`src/rtl/i2s_audio_tx.sv`:
```
// I2S serialiser for the external stereo DAC: one free-running 9-bit divider produces MCLK/SCLK/LRCLK/SDIN.
// Optional macro I2S_LEFT_JUSTIFIED_EN selects left-justified framing (MSB coincident with the LRCLK edge).
module i2s_audio_tx #(
  parameter int SAMPLE_BITS = 16
) (
  input  logic        sysclk,
  input  logic        rst_n,
  input  logic [15:0] left_i,
  input  logic [15:0] right_i,
  input  logic        mute_i,
  output logic        sample_strobe,
  output logic        mclk,
  output logic        sclk,
  output logic        lrclk,
  output logic        sdin
);

`ifdef I2S_LEFT_JUSTIFIED_EN
  // Capture one cycle ahead so the shadow is ready for the slot-0 MSB load.
  localparam logic [8:0] CAPTURE_CNT = 9'd511;
`else
  localparam logic [8:0] CAPTURE_CNT = 9'd0;
`endif

  logic [8:0]             cnt;
  logic [8:0]             cnt_next;
  logic [4:0]             slot_next;
  logic                   ch_next;
  logic [SAMPLE_BITS-1:0] shadow_l;
  logic [SAMPLE_BITS-1:0] shadow_r;
  logic [SAMPLE_BITS-1:0] shadow_sel;
  logic                   next_bit;

  assign cnt_next  = cnt + 9'd1;
  assign slot_next = cnt_next[7:3];
  assign ch_next   = cnt_next[8];

  assign mclk  = cnt[0];
  assign sclk  = cnt[2];
  assign lrclk = cnt[8];

  // Bit that goes out in the slot starting at the next SCLK falling edge.
  always_comb begin
    next_bit   = 1'b0;
    shadow_sel = ch_next ? shadow_r : shadow_l;
    for (int i = 0; i < SAMPLE_BITS; i++) begin
`ifdef I2S_LEFT_JUSTIFIED_EN
      if (int'(slot_next) == SAMPLE_BITS - 1 - i) next_bit = shadow_sel[i];
`else
      if (int'(slot_next) == SAMPLE_BITS - i) next_bit = shadow_sel[i];
`endif
    end
  end

  always_ff @(posedge sysclk) begin
    if (!rst_n) begin
      cnt           <= '0;
      shadow_l      <= '0;
      shadow_r      <= '0;
      sdin          <= 1'b0;
      sample_strobe <= 1'b0;
    end else begin
      cnt           <= cnt_next;
      sample_strobe <= (cnt_next == CAPTURE_CNT);
      if (cnt_next[2:0] == 3'd0) sdin <= next_bit;
      // Only the top SAMPLE_BITS of each MSB-aligned input are kept.
      if (cnt_next == CAPTURE_CNT) begin
        shadow_l <= mute_i ? '0 : left_i[15 -: SAMPLE_BITS];
        shadow_r <= mute_i ? '0 : right_i[15 -: SAMPLE_BITS];
      end
    end
  end

endmodule

```
`config.mk`:
```
export PLATFORM = asap7
export DESIGN_NAME = i2s_audio_tx
export DESIGN_NICKNAME = d
export VERILOG_FILES = /design/src/rtl/i2s_audio_tx.sv
export SDC_FILE = /design/constraint.sdc
export NUM_CORES = 1
export LEC_CHECK = 0
export BUFFER_PORTS_ARGS = -buffer_cell BUFx2_ASAP7_75t_R
export CORE_UTILIZATION = 40
export CORNER = BC
export CTS_CLUSTER_SIZE = 20
export DETAILED_ROUTE_END_ITERATION = 16
export HOLD_SLACK_MARGIN = 2.0
export PLACE_DENSITY = 0.59
export SETUP_SLACK_MARGIN = 40.0
export SYNTH_ARGS = -nofsm -noshare
export SYNTH_HDL_FRONTEND = slang
export SYNTH_SLANG_ARGS = --single-unit
```
`constraint.sdc`:
```
# times in ps, capacitances in fF
create_clock -name sysclk -period 339 [get_ports sysclk]
set_clock_uncertainty 10 [all_clocks]
set_input_delay 67.8 -clock sysclk [delete_from_list [all_inputs] [get_ports sysclk]]
set_output_delay 67.8 -clock sysclk [all_outputs]
set_load 0.5 [all_outputs]
```
# [Yosys cells after proc, flatten, opt, wreduce, memory -nomap -nowiden]
# Index checks and enable logic that the tools add are counted.
[word_totals] in_bits=35 word_cells=43 reg_bits=43 out_inout_bits=5
[classes] muxes=19 reduce_logical=2 n_eq_ne=16 addsub=1
[ops] cell="16-bit 2-to-1 mux" n=3
[ops] cell="5-bit == test (second input constant)" n=9
[ops] cell="5-bit by 4-bit == test with 1-bit output (second input constant)" n=4
[ops] cell="1-bit 2-to-1 mux" n=16
[ops] cell="5-bit by 3-bit == test with 1-bit output (second input constant)" n=2
[ops] cell="9-bit by 1-bit adder with 9-bit output (second input constant)" n=1
[ops] cell="9-bit zero test" n=1
[ops] cell="5-bit by 2-bit == test with 1-bit output (second input constant)" n=1
[ops] cell="3-bit zero test" n=1

# [Depth between registers and ports, before layout]
# Gate-level depths: netlist of the first run.
[depth] word_depth=18 ltp_mapped=10

# [Worst setup path after synthesis of the first run]
# No wires, ideal clock.
[synth_path] kind="register -> register" from="reg cnt[7]" to="reg sdin" setup_time_ps=15.0 path_slack_ps=72.1 synth_period_minus_slack_ps=266.9 required_ps=314.0 arrival_ps=241.9 stages_incl_launch_ff=10 path_cell_list="DFFHQNx1 > OR5x1 > OR3x2 > BUFx3 > AND3x1 > AOI211x1 > OA211x2 > OA31x2 > OA22x2 > OA21x2"
[synth_via] elab_chain_len=18 elab_cells_between_ends=34 cone_classes="add/sub: 1; eq/ne: 16; mux: 17"
[synth_lines] element="from (decl)" line="25" text="logic [8:0] cnt;"
[synth_lines] element="from (signal assigned)" line="63" text="cnt <= cnt_next;"
[synth_lines] element="9-bit by 1-bit adder with 9-bit output *" line="34" text="assign cnt_next = cnt + 9'd1;"
[synth_lines] element="5-bit == test or 16-bit 2-to-1 mux (tied branches)" line="50, 45"
[synth_lines] element="1-bit 2-to-1 mux (15 in series)" line="50" text="if (int'(slot_next) == SAMPLE_BITS - i) next_bit = shadow_sel[i];"
[synth_lines] element="1-bit 2-to-1 mux *" line="50"
[synth_lines] element="to (signal assigned)" line="65" text="if (cnt_next[2:0] == 3'd0) sdin <= next_bit;"
[synth_lines] element="to (decl)" line="15" text="output logic sdin"
# Every way passes the cells marked *; elsewhere a longest branch is shown, timed or not.
# A chain may end at the register's enable or synchronous reset.

# [Worst setup path in the final report of the first run]
[layout_path] from="reg cnt[5]" to="reg sdin"
# The elaborated chain is that of the path after synthesis.

==> results.py, run 1 <==
metrics = {
    "status": {
        "status": "finished, final reports clean",
    },
    "finish": {
        "fin_util_pct": 48.4,
        "nets": 308,
        "drive_gt1_share_pct": 33.7,
        "diodes": 0,
        "synthToLayoutAreaGrowth_pct": 15.7,
    },
    "floorplan": {
        "die_x_um": 10.7,
        "std_cell_rows": 31,
        "io-pin-count": 40,
        "fp.coreArea_um2": 72.3,
        "start_util_pct": 41.8,
        "die_area_um2": 114,
        "fp.dieH_um": 10.7,
    },
    "timing": {
        "final.period_utilization_pct": 83.6,
        "max-slew-margin-rel_pct": 67.9,
        "layout_setup_ws_ps": 55.5,
        "tightest_slew_ps": 103,
        "setup_viol": 0,
        "final.min_clock_period_ps": 284,
        "fmax_mhz": 3530,
        "setup_tns_ps": 0,
        "final_max_slew_viol_count": 0,
        "hold_violations": 0,
        "rsz0062_at_grt": "no",
    },
    "run": {
        "maxCapViolCount": 0,
    },
    "cts": {
        "ctsHoldBuffers": 0,
        "clk_pin_slew_worst_paths_ps": 29,
        "clock-sinks": 43,
        "clk_path_buf_depth": 2,
        "cts-root-buf": "BUFx2",
        "cts-htree-levels": 2,
        "cts_buffers": 5,
        "cts_tree": "built",
        "insertion_delay_ps": 40,
    },
    "hold_path": {
        "holdPathEnd": "shadow_l[1]$_SDFFE_PN0P_",
        "min_from": "left_i[1]",
        "min_path_cells": 2,
        "hold_path_class": "in -> reg",
    },
    "worst_setup_path": {
        "rr_worst_depth": 9,
        "r2r_slack_ps": 55,
        "cp_max_fo": 13,
        "setup.worst_path.class": "reg -> reg",
        "worstSetupStartpointType": "flop",
        "cp.required_ps": 363,
        "timing.rr.end": "sdin$_SDFFE_PN0P_",
        "r2r-start": "cnt[5]$_SDFF_PN0_",
        "arrival_ps": 308,
        "end_kind": "flop",
    },
    "routing": {
        "firstDrtPassIters": 4,
        "drt-initial-drc-count": 66,
        "wl_um": 586,
        "drc": 0,
        "ant_nets": 0,
        "vias": 2212,
        "wl_per_cell_um": 1.75,
        "vias_per_cell": 6.60,
    },
    "logic_synthesis": {
        "synth_ff_type": "DFFHQNx1",
        "synth_nets": 269,
        "avgSynthCellArea_um2": 0.129,
        "synthTopCellsByArea": "DFFHQNx1 41%, AO32x1 12%, AND3x1 6.4%",
        "synth_seq_cells": 43,
        "syn_area_um2": 30.2,
        "yosys.area.top_type_share_pct": 41.5,
        "synth_top_cell_by_area": "DFFHQNx1",
        "synth.top_cells.by_count": "43 x DFFHQNx1, 42 x INVx1, 32 x AO32x1, 22 x AND3x1, 15 x AO21x1",
        "synth_warnings": 1,
        "synth.most_common_cell": "DFFHQNx1",
        "ys_seq_area_share_pct": 41.5,
        "async_reset_ff_share_pct": 0,
        "synth_cell_types": 32,
        "synth_cells": 234,
    },
    "placement": {
        "gp_congestion": 0.547,
        "dpl.hpwl_um": 421,
        "port_buffers": 39,
        "dp_slack_ps": 38.0,
    },
    "pwr": {
        "power.density_mw_per_mm2": 8490,
        "leakagePower_nw": 22.9,
        "ir_worst_vdd_v": 0.00160,
    },
    "global_route": {
        "grt_usage_pct": 6.56,
        "grt_first_pass_wirelength_um": 959,
        "grt_max_degree": 45,
        "overflow": 0,
        "first_global_vias": 2120,
    },
}
==> through the flow <==
stage / instance area, µm² / hold slack [ps] / power [mW] / instances
global placement: 34.0 / 35.6 / 0.218 / 323
detailed placement: 34.0 / 36.0 / 0.218 / 323
global route: 35.0 / 24.9 / 0.305 / 335
floorplan: 30.2 / 34.6 / 0.208 / 234
CTS: 34.6 / 26.5 / 0.299 / 331
finish: 35.0 / 27.0 / 0.297 / 335
==> power by group <==
group	switching (mW)	leakage, nW	internal, mW
Sequential	0.00161	7.22	0.191
Combinational	0.00677	15.4	0.0104
Clock	0.0615	0.310	0.0255
==> per-layer routing <==
metal | vias up | GRT usage (%) | part of all wire [%] | wire length [µm]
M5 | 0 | 2.29 | 4.4 | 26
M6 | 0 | 0 | 0 | 0
M2 | 1165 | 15.2 | 43 | 252
M1 | 916 | - | - | -
M4 | 26 | 2.63 | 7.8 | 46
M3 | 105 | 12.0 | 45 | 261
M7 | - | 0 | 0 | 0
==> what timing repair did <==
item,CTS,global route
endpoints found under the hold margin,0,0
setup buffers,1,4
pin swaps,0,1
setup endpoints to repair,1,1
gates resized for setup,0,4
==> worst max path at each step <==
| stage | startpoint | end | slack (ps) | cells after the start |
|---|---|---|---|---|
| after detailed placement | cnt[7]$_SDFF_PN0_ | sdin$_SDFFE_PN0P_ | 38 | 8 |
| after floorplan | cnt[7]$_SDFF_PN0_ | sdin$_SDFFE_PN0P_ | 72 | 9 |
| after CTS | cnt[7]$_SDFF_PN0_ | sdin$_SDFFE_PN0P_ | 44 | 9 |
| final | cnt[5]$_SDFF_PN0_ | sdin$_SDFFE_PN0P_ | 55 | 9 |
| after global routing | cnt[7]$_SDFF_PN0_ | sdin$_SDFFE_PN0P_ | 46 | 9 |
| after global placement | cnt[7]$_SDFF_PN0_ | sdin$_SDFFE_PN0P_ | 42 | 8 |
==> cells by family after synthesis <==
group,synth area share (%)
buf+inv,11.0
flops,41.5
compound gates,28.4
simple gates,15.9
xor+xnor,3.18
==> placed cells by master, fill, tap and decap left out, drive strengths merged, types with 4 or more instances in the layout <==
cell type,count
AND2,6
AND3,22
AO21,15
AO32,32
AOI211,5
BUF,56
DFFHQN,43
INV,43
NAND2,6
OA21,8
OA211,5
OR3,6
XNOR2,4
==> final cells by class <==
type	instances	area (µm²)
Timing Repair Buffer	50	3.86
Tap cell	62	1.81
Multi-Input combinational cell	131	14.4
Inverter	42	1.84
Fill cell	393	37.3
Clock buffer	6	0.437
Sequential cell	43	12.6
Clock inverter	1	0.0729
==> sequential cells by signal, indices dropped and copies added (netlist names) <==
| register | cells |
|---|---|
| shadow_l | 16 |
| sample_strobe | 1 |
| sdin | 1 |
| cnt | 9 |
| shadow_r | 16 |
==> worst max-delay path: stages, from the launching register on <==
cell and delay, ps:
DFFHQNx2 55, OR5x1 43, OAI21x1 39, NAND2x2 28
BUFx3 26, AO21x1 18, OAI22x1 12, AND3x1 19
OR4x1 12, OA21x2 15
Power figures use the tool's default switching activity.
==> run 2, diff against run 1 <==
--- a/config.mk
+++ b/config.mk
@@ -5,13 +5,14 @@
 export SDC_FILE = /design/constraint.sdc
 export NUM_CORES = 1
 export LEC_CHECK = 0
+export ABC_AREA = 1
 export BUFFER_PORTS_ARGS = -buffer_cell BUFx2_ASAP7_75t_R
 export CORE_UTILIZATION = 40
 export CORNER = BC
 export CTS_CLUSTER_SIZE = 20
 export DETAILED_ROUTE_END_ITERATION = 16
 export HOLD_SLACK_MARGIN = 2.0
-export PLACE_DENSITY = 0.59
+export PLACE_DENSITY = 0.61
 export SETUP_SLACK_MARGIN = 40.0
 export SYNTH_ARGS = -nofsm -noshare
 export SYNTH_HDL_FRONTEND = slang
==> constraint.sdc (replaced) <==
# times in ps, capacitances in fF
create_clock -name sysclk -period 260 [get_ports sysclk]
set_clock_uncertainty 10 [all_clocks]
set_input_delay 52 -clock sysclk [delete_from_list [all_inputs] [get_ports sysclk]]
set_output_delay 52 -clock sysclk [all_outputs]
set_load 0.5 [all_outputs]
==> run 2 against run 1 <==
Final cell count grew 15%. Global-route usage shrank 0.14 points. Clock-buffer cell count is the same. Combinational power grew 65%. Setup slack lost 26 ps. Synthesized area grew 5.4%. Sequential share of layout area shrank 4.4 points. Register-to-register slack lost 26 ps. Core utilization grew 3.6 points. Final area grew 14%. Non-clock buffer count grew 20. Clock power grew 39%. Largest cell class unchanged.
==> results.py, run 2 <==
metrics = {
    "routing": {
        "route.m3.wl_um": 292,
        "wl_um": 595,
        "wl_m2_um": 245,
        "top_layer": "M5",
        "wl_per_cell_um": 1.55,
        "ant_nets": 0,
        "drc": 0,
        "vias_per_cell": 5.91,
        "drt-initial-drc-count": 68,
        "m4WireLength_um": 33,
        "vias": 2268,
        "firstDrtPassIters": 2,
    },
    "floorplan": {
        "fp.dieH_um": 10.9,
        "die_area_um2": 119,
        "io-pin-count": 40,
        "start_util_pct": 41.6,
        "die_x_um": 10.9,
        "fp.coreArea_um2": 76.5,
        "std_cell_rows": 32,
    },
    "finish": {
        "drive_gt1_share_pct": 32.8,
        "nets": 354,
        "synthToLayoutAreaGrowth_pct": 24.8,
        "postLayoutCellArea_um2": 39.7,
        "diodes": 0,
        "final_common_cell": "INVx1",
        "top_regs": "shadow_l x16, shadow_r x16, cnt x9",
        "final_cell_mix": "48 x INVx1, 45 x BUFx2, 43 x DFFHQNx1",
        "n_fill_cell": 434,
    },
    "worst_setup_path": {
        "timing.rr.end": "sdin$_SDFFE_PN0P_",
        "slowest_delay_ps": 46,
        "worst-path-buf-inv": 2,
        "path_cells": "NOR2x1 > NAND2x2 > OAI21x1 > INVx2 > NOR2x2 > BUFx3 > NOR2x1 > NOR2x1 > NOR2x1 > NOR2x1 > NAND3x1 > NOR2x1 > AOI21x1",
        "arrival_ps": 254,
        "critPathLaunch": "cnt[5]$_SDFF_PN0_",
        "worstSetupStartpointType": "flop",
        "rr_worst_depth": 13,
        "r2r-start": "cnt[5]$_SDFF_PN0_",
        "cp_slowest_cell": "DFFHQNx1",
        "setup.worst_path.class": "reg -> reg",
        "cpMostUsedCell": "NOR2x1",
        "cp_max_fo": 4,
        "cp.required_ps": 283,
        "end_kind": "flop",
        "path_delay_family": "simple AND/OR/NAND/NOR gates",
        "r2r_slack_ps": 30,
    },
    "logic_synthesis": {
        "syn_area_um2": 31.8,
        "synth.most_common_cell": "INVx1",
        "synth_xor_xnor_area_share_pct": 1.51,
        "synth.top_cells.by_count": "49 x INVx1, 43 x DFFHQNx1, 32 x AO32x1, 32 x NOR2x1, 27 x NAND2x1",
        "yosys.area.top_type_share_pct": 39.4,
        "synth_comb_area_leader": "simple AND/OR/NAND/NOR gates",
        "synthSimpleGateAreaFrac_pct": 24.4,
        "synthTopCellsByArea": "DFFHQNx1 39%, AO32x1 12%, NOR2x1 8.8%",
        "synth_seq_cells": 43,
        "async_reset_ff_share_pct": 0,
        "synth_cells": 254,
        "avgSynthCellArea_um2": 0.125,
        "synthAdderAreaFrac_pct": 0,
        "synth_warnings": 1,
        "synth_top_cell_by_area": "DFFHQNx1",
        "synth_ff_type": "DFFHQNx1",
        "synth_cell_types": 21,
        "ys_seq_area_share_pct": 39.4,
        "synth_nets": 289,
        "synth_compound_area_share_pct": 24.2,
    },
    "cts": {
        "clock-sinks": 43,
        "clk_path_buf_depth": 2,
        "cts_buffers": 5,
        "cts-root-buf": "BUFx2",
        "insertion_delay_ps": 41,
        "clk_pin_slew_worst_paths_ps": 30,
        "cts-htree-levels": 2,
        "ctsHoldBuffers": 0,
        "cts_tree": "built",
    },
    "pwr": {
        "leakagePower_nw": 25.6,
        "p_comb_share_pct": 7.1,
        "internal_power_mw": 0.300,
        "p_clk_share_pct": 30.2,
        "switchingPower_mw": 0.100,
        "ir_worst_vdd_v": 0.00231,
        "seqPwrFrac_pct": 62.7,
        "swShare_pct": 25.0,
        "power.density_mw_per_mm2": 10100,
    },
    "timing": {
        "max-slew-margin-rel_pct": 56.1,
        "fmax_mhz": 4340,
        "final.period_utilization_pct": 88.6,
        "final_max_slew_viol_count": 0,
        "hold_violations": 0,
        "rsz0062_at_grt": "yes",
        "hold-worst-slack_ps": 12.5,
        "final.min_clock_period_ps": 230,
        "tightest_slew_ps": 140,
        "setup_tns_ps": 0,
        "setup_viol": 0,
    },
    "status": {
        "status": "finished, final reports clean",
    },
    "hold_path": {
        "min_path_cells": 2,
        "hold_path_class": "in -> reg",
        "holdPathEnd": "shadow_l[5]$_SDFFE_PN0P_",
        "min_from": "left_i[5]",
    },
    "placement": {
        "placed_area_um2": 36.5,
        "gp_congestion": 0.557,
        "dpl.hpwl_um": 458,
        "port_buffers": 39,
    },
    "global_route": {
        "overflow": 0,
        "first_global_vias": 2266,
        "grt_max_degree": 34,
        "grt_usage_pct": 6.41,
        "grt_first_pass_wirelength_um": 999,
    },
    "run": {
        "maxCapViolCount": 0,
    },
}
## run 2: cell count changes after synthesis, moves of 5 or more
cell,before,now
NOR2x1,1,32
NAND3x1,1,6
AOI21x1,1,10
AOI211x1,5,0
INVx1,42,49
NAND2x1,5,27
OR3x1,5,0
AO21x1,15,6
AND3x1,22,2
OA211x2,5,0
OA21x2,8,3
OAI21x1,3,17
## run 2: stage by stage
step	utilization (%)	std cells	power [mW]	setup WS, ps
2_1_floorplan	-	254	0.272	10.6
3_3_place_gp	47.8	358	0.286	14.3
3_5_place_dp	47.8	358	0.286	11.0
4_1_cts	51.7	383	0.402	28.9
5_1_grt	51.9	384	0.409	21.1
6_report	51.9	384	0.400	29.7
## run 2: repair_timing
| action | in CTS | in global routing |
|---|---|---|
| endpoints found under the setup margin | 32 | 1 |
| setup buffers | 17 | 1 |
| pin swaps | 12 | 5 |
| resized for setup | 16 | 2 |
## run 2: power groups by stage
stage	clock, mW	sequential, mW	combinational (mW)
final	0.121	0.251	0.0283
after detailed placement	0	0.261	0.0253
after global routing	0.129	0.251	0.0298
after floorplan	0	0.260	0.0119
after CTS	0.123	0.251	0.0284
after global placement	0	0.261	0.0255
## run 2: worst max-delay path by stage
stage | to | slack (ps) | cells past startpoint
after global placement | sdin$_SDFFE_PN0P_ | 14 | 12
after global routing | sdin$_SDFFE_PN0P_ | 21 | 12
after CTS | sdin$_SDFFE_PN0P_ | 29 | 13
after detailed placement | sdin$_SDFFE_PN0P_ | 11 | 12
after floorplan | sdin$_SDFFE_PN0P_ | 11 | 11
final | sdin$_SDFFE_PN0P_ | 30 | 13
## run 2: final cells by class
class / count / area, µm² / area share, %
clock buffer: 6 / 0.437 / 1.10
clock inverter: 2 / 0.146 / 0.367
inverter: 50 / 2.22 / 5.58
multi-input combinational: 149 / 16.7 / 42.0
sequential: 43 / 12.5 / 31.6
tap: 64 / 1.87 / 4.70
timing repair buffer: 70 / 5.85 / 14.7
## run 2: worst reg2reg max path, delay by kind of cell, from the launching register on
family	cells	stage delay [ps]
AO/OA/AOI/OAI	2	28
flip-flops	1	46
AND/OR/NAND/NOR	9	109
buffers and inverters	2	31
## run 2: kinds of logic (layout without fill, tap and decap cells)
kind of cell	count (synthesis)	after routing
buf+inv	62	128
flops	43	43
compound gates	68	68
xor+xnor	3	3
simple gates	78	78
## run 2: per-layer routing
metal  global-route usage (%)  up-vias
M1                          -      969
M2                       13.8     1197
M6                          0        0
M4                       2.23       26
M3                       12.9       76
M7                          0        -
M5                       2.28        0
==> run 3, diff against run 2 <==
--- a/config.mk
+++ b/config.mk
@@ -7,12 +7,13 @@
 export LEC_CHECK = 0
 export ABC_AREA = 1
 export BUFFER_PORTS_ARGS = -buffer_cell BUFx2_ASAP7_75t_R
+export CORE_MARGIN = 1.2
 export CORE_UTILIZATION = 40
 export CORNER = BC
 export CTS_CLUSTER_SIZE = 20
 export DETAILED_ROUTE_END_ITERATION = 16
 export HOLD_SLACK_MARGIN = 2.0
-export PLACE_DENSITY = 0.61
+export PLACE_DENSITY = 0.63
 export SETUP_SLACK_MARGIN = 40.0
 export SYNTH_ARGS = -nofsm -noshare
 export SYNTH_HDL_FRONTEND = slang
==> run 3 against run 2 <==
Via count fell by 2.1%. Sequential cell count is the same. Fmax down 3.8%. First-iteration DRC count shrank 43%. Final cell count decreased by 1.3%. Largest power group unchanged. Final area down 1.1%. Core utilization is 0.57 points lower.
==> results.py, run 3 (synthesis gave the netlist of run 2 again) <==
metrics = {
    "global_route": {
        "grt_first_pass_wirelength_um": 999,
        "grt_usage_pct": 6.13,
        "m2_usage_pct": 13.8,
        "grt_busiest_layer": "M2",
        "grtUsagem3_pct": 11.7,
        "overflow": 0,
        "m4_usage_pct": 2.46,
        "grt_max_degree": 33,
        "first_global_vias": 2221,
    },
    "floorplan": {
        "die_area_um2": 128,
        "io-pin-count": 40,
        "fp.dieH_um": 11.3,
        "start_util_pct": 41.6,
        "std_cell_rows": 32,
        "fp.coreArea_um2": 76.5,
        "die_x_um": 11.3,
    },
    "timing": {
        "setup_viol": 0,
        "fmax_mhz": 4180,
        "max-slew-margin-rel_pct": 55.5,
        "tightest_slew_ps": 142,
        "rsz0062_at_grt": "yes",
        "final_max_slew_viol_count": 0,
        "final.min_clock_period_ps": 240,
        "hold_violations": 0,
        "hold-worst-slack_ps": 12.2,
        "final.period_utilization_pct": 92.1,
    },
    "cts": {
        "insertion_delay_ps": 42,
        "clk_path_buf_depth": 2,
        "cts_tree": "built",
        "cts_buffers": 5,
        "cts-root-buf": "BUFx2",
        "ctsHoldBuffers": 0,
        "clk_pin_slew_worst_paths_ps": 31,
        "cts-htree-levels": 2,
        "clock-sinks": 43,
    },
    "worst_setup_path": {
        "cp_max_fo": 7,
        "cp.required_ps": 282,
        "worstSetupStartpointType": "flop",
        "end_kind": "flop",
        "setup.worst_path.class": "reg -> reg",
        "arrival_ps": 261,
    },
    "finish": {
        "multiInputGateArea_um2": 16.4,
        "n_fill_cell": 418,
        "final_common_cell": "INVx1",
        "drive_gt1_share_pct": 30.2,
        "top_regs": "shadow_l x16, shadow_r x16, cnt x9",
        "nets": 350,
        "synthToLayoutAreaGrowth_pct": 23.4,
        "diodes": 0,
        "seqCellArea_um2": 12.5,
        "final_cell_mix": "49 x INVx1, 44 x BUFx2, 43 x DFFHQNx1",
        "stdcell_count": 379,
    },
    "pwr": {
        "leakagePower_nw": 25.3,
        "ir_worst_vdd_v": 0.00276,
        "power.density_mw_per_mm2": 11300,
    },
    "placement": {
        "port_buffers": 39,
        "dpl.hpwl_um": 459,
        "gp_congestion": 0.533,
        "place_inst": 355,
    },
    "run": {
        "maxCapViolCount": 0,
    },
    "hold_path": {
        "hold_path_class": "in -> reg",
    },
    "routing": {
        "vias": 2220,
        "wl_um": 593,
        "ant_nets": 0,
        "firstDrtPassIters": 4,
        "vias_per_cell": 5.86,
        "wl_per_cell_um": 1.56,
        "drc": 0,
        "drt-initial-drc-count": 39,
    },
    "status": {
        "status": "finished, final reports clean",
    },
}
[run 3: changes by cell type in the layout (fill, tap and decap cells not counted), sizes merged]
cell | before | now
BUF | 76 | 72
INV | 52 | 51
[run 3: worst max-delay path: stages (launching register included)]
cell and delay (ps):
DFFHQNx1 49, NOR2x2 20, NAND2x2 24, OAI21x1 19
NAND2x2 24, BUFx6f 19, NOR2x1 10, NOR3x1 12
NOR2x1 10, NAND3x1 11, NOR2x1 10, AOI21x1 9
[run 3: metal layers]
metal	wire length [µm]	up-vias	share of wire, %
M4	49	26	8.3
M1	-	961	-
M3	289	101	49
M6	0	0	0
M5	24	0	4.0
M7	0	-	0
M2	230	1132	39
[run 3: power breakdown]
group	switching, mW	internal, mW	total, mW
Clock	0.0854	0.0796	0.165
Combinational	0.0128	0.0140	0.0268
Sequential	0.00147	0.249	0.251
Total	0.0997	0.343	0.442
[run 3: worst paths after layout]
path | start | end | slack [ps] | cells past startpoint
max | cnt[1]$_SDFF_PN0_ | sdin$_SDFFE_PN0P_ | 20 | 11
min | left_i[5] | shadow_l[5]$_SDFFE_PN0P_ | 12 | 2
max reg2reg | cnt[1]$_SDFF_PN0_ | sdin$_SDFFE_PN0P_ | 20 | 11
min reg2reg | shadow_l[3]$_SDFFE_PN0P_ | shadow_l[3]$_SDFFE_PN0P_ | 34 | 2
[run 3: stage by stage]
stage | setup slack [ps] | setup TNS (ps) | utilization (%) | total power, mW | area (µm²)
CTS | 20.5 | 0 | 51.2 | 0.444 | 39.2
detailed placement | -2.86 | -2.86 | 47.5 | 0.285 | 36.3
global route | 11.0 | 0 | 51.4 | 0.452 | 39.3
global placement | 2.81 | 0 | 47.5 | 0.285 | 36.3
finish | 20.5 | 0 | 51.4 | 0.442 | 39.3
floorplan | 10.6 | 0 | - | 0.272 | 31.8
[run 3: final cells by class]
cell class | count | area share (%)
multi-input combinational | 149 | 41.7
sequential | 43 | 31.9
timing repair buffer | 66 | 13.8
inverter | 50 | 5.60
tap | 64 | 4.75
clock buffer | 6 | 2.04
clock inverter | 1 | 0.186
[run 3: repair_timing]
item / CTS / global route
setup endpoints to repair: 33 / 19
gates resized for setup: 6 / 3
pin swaps: 8 / 2
setup buffers: 17 / 0
cloned: 0 / 0
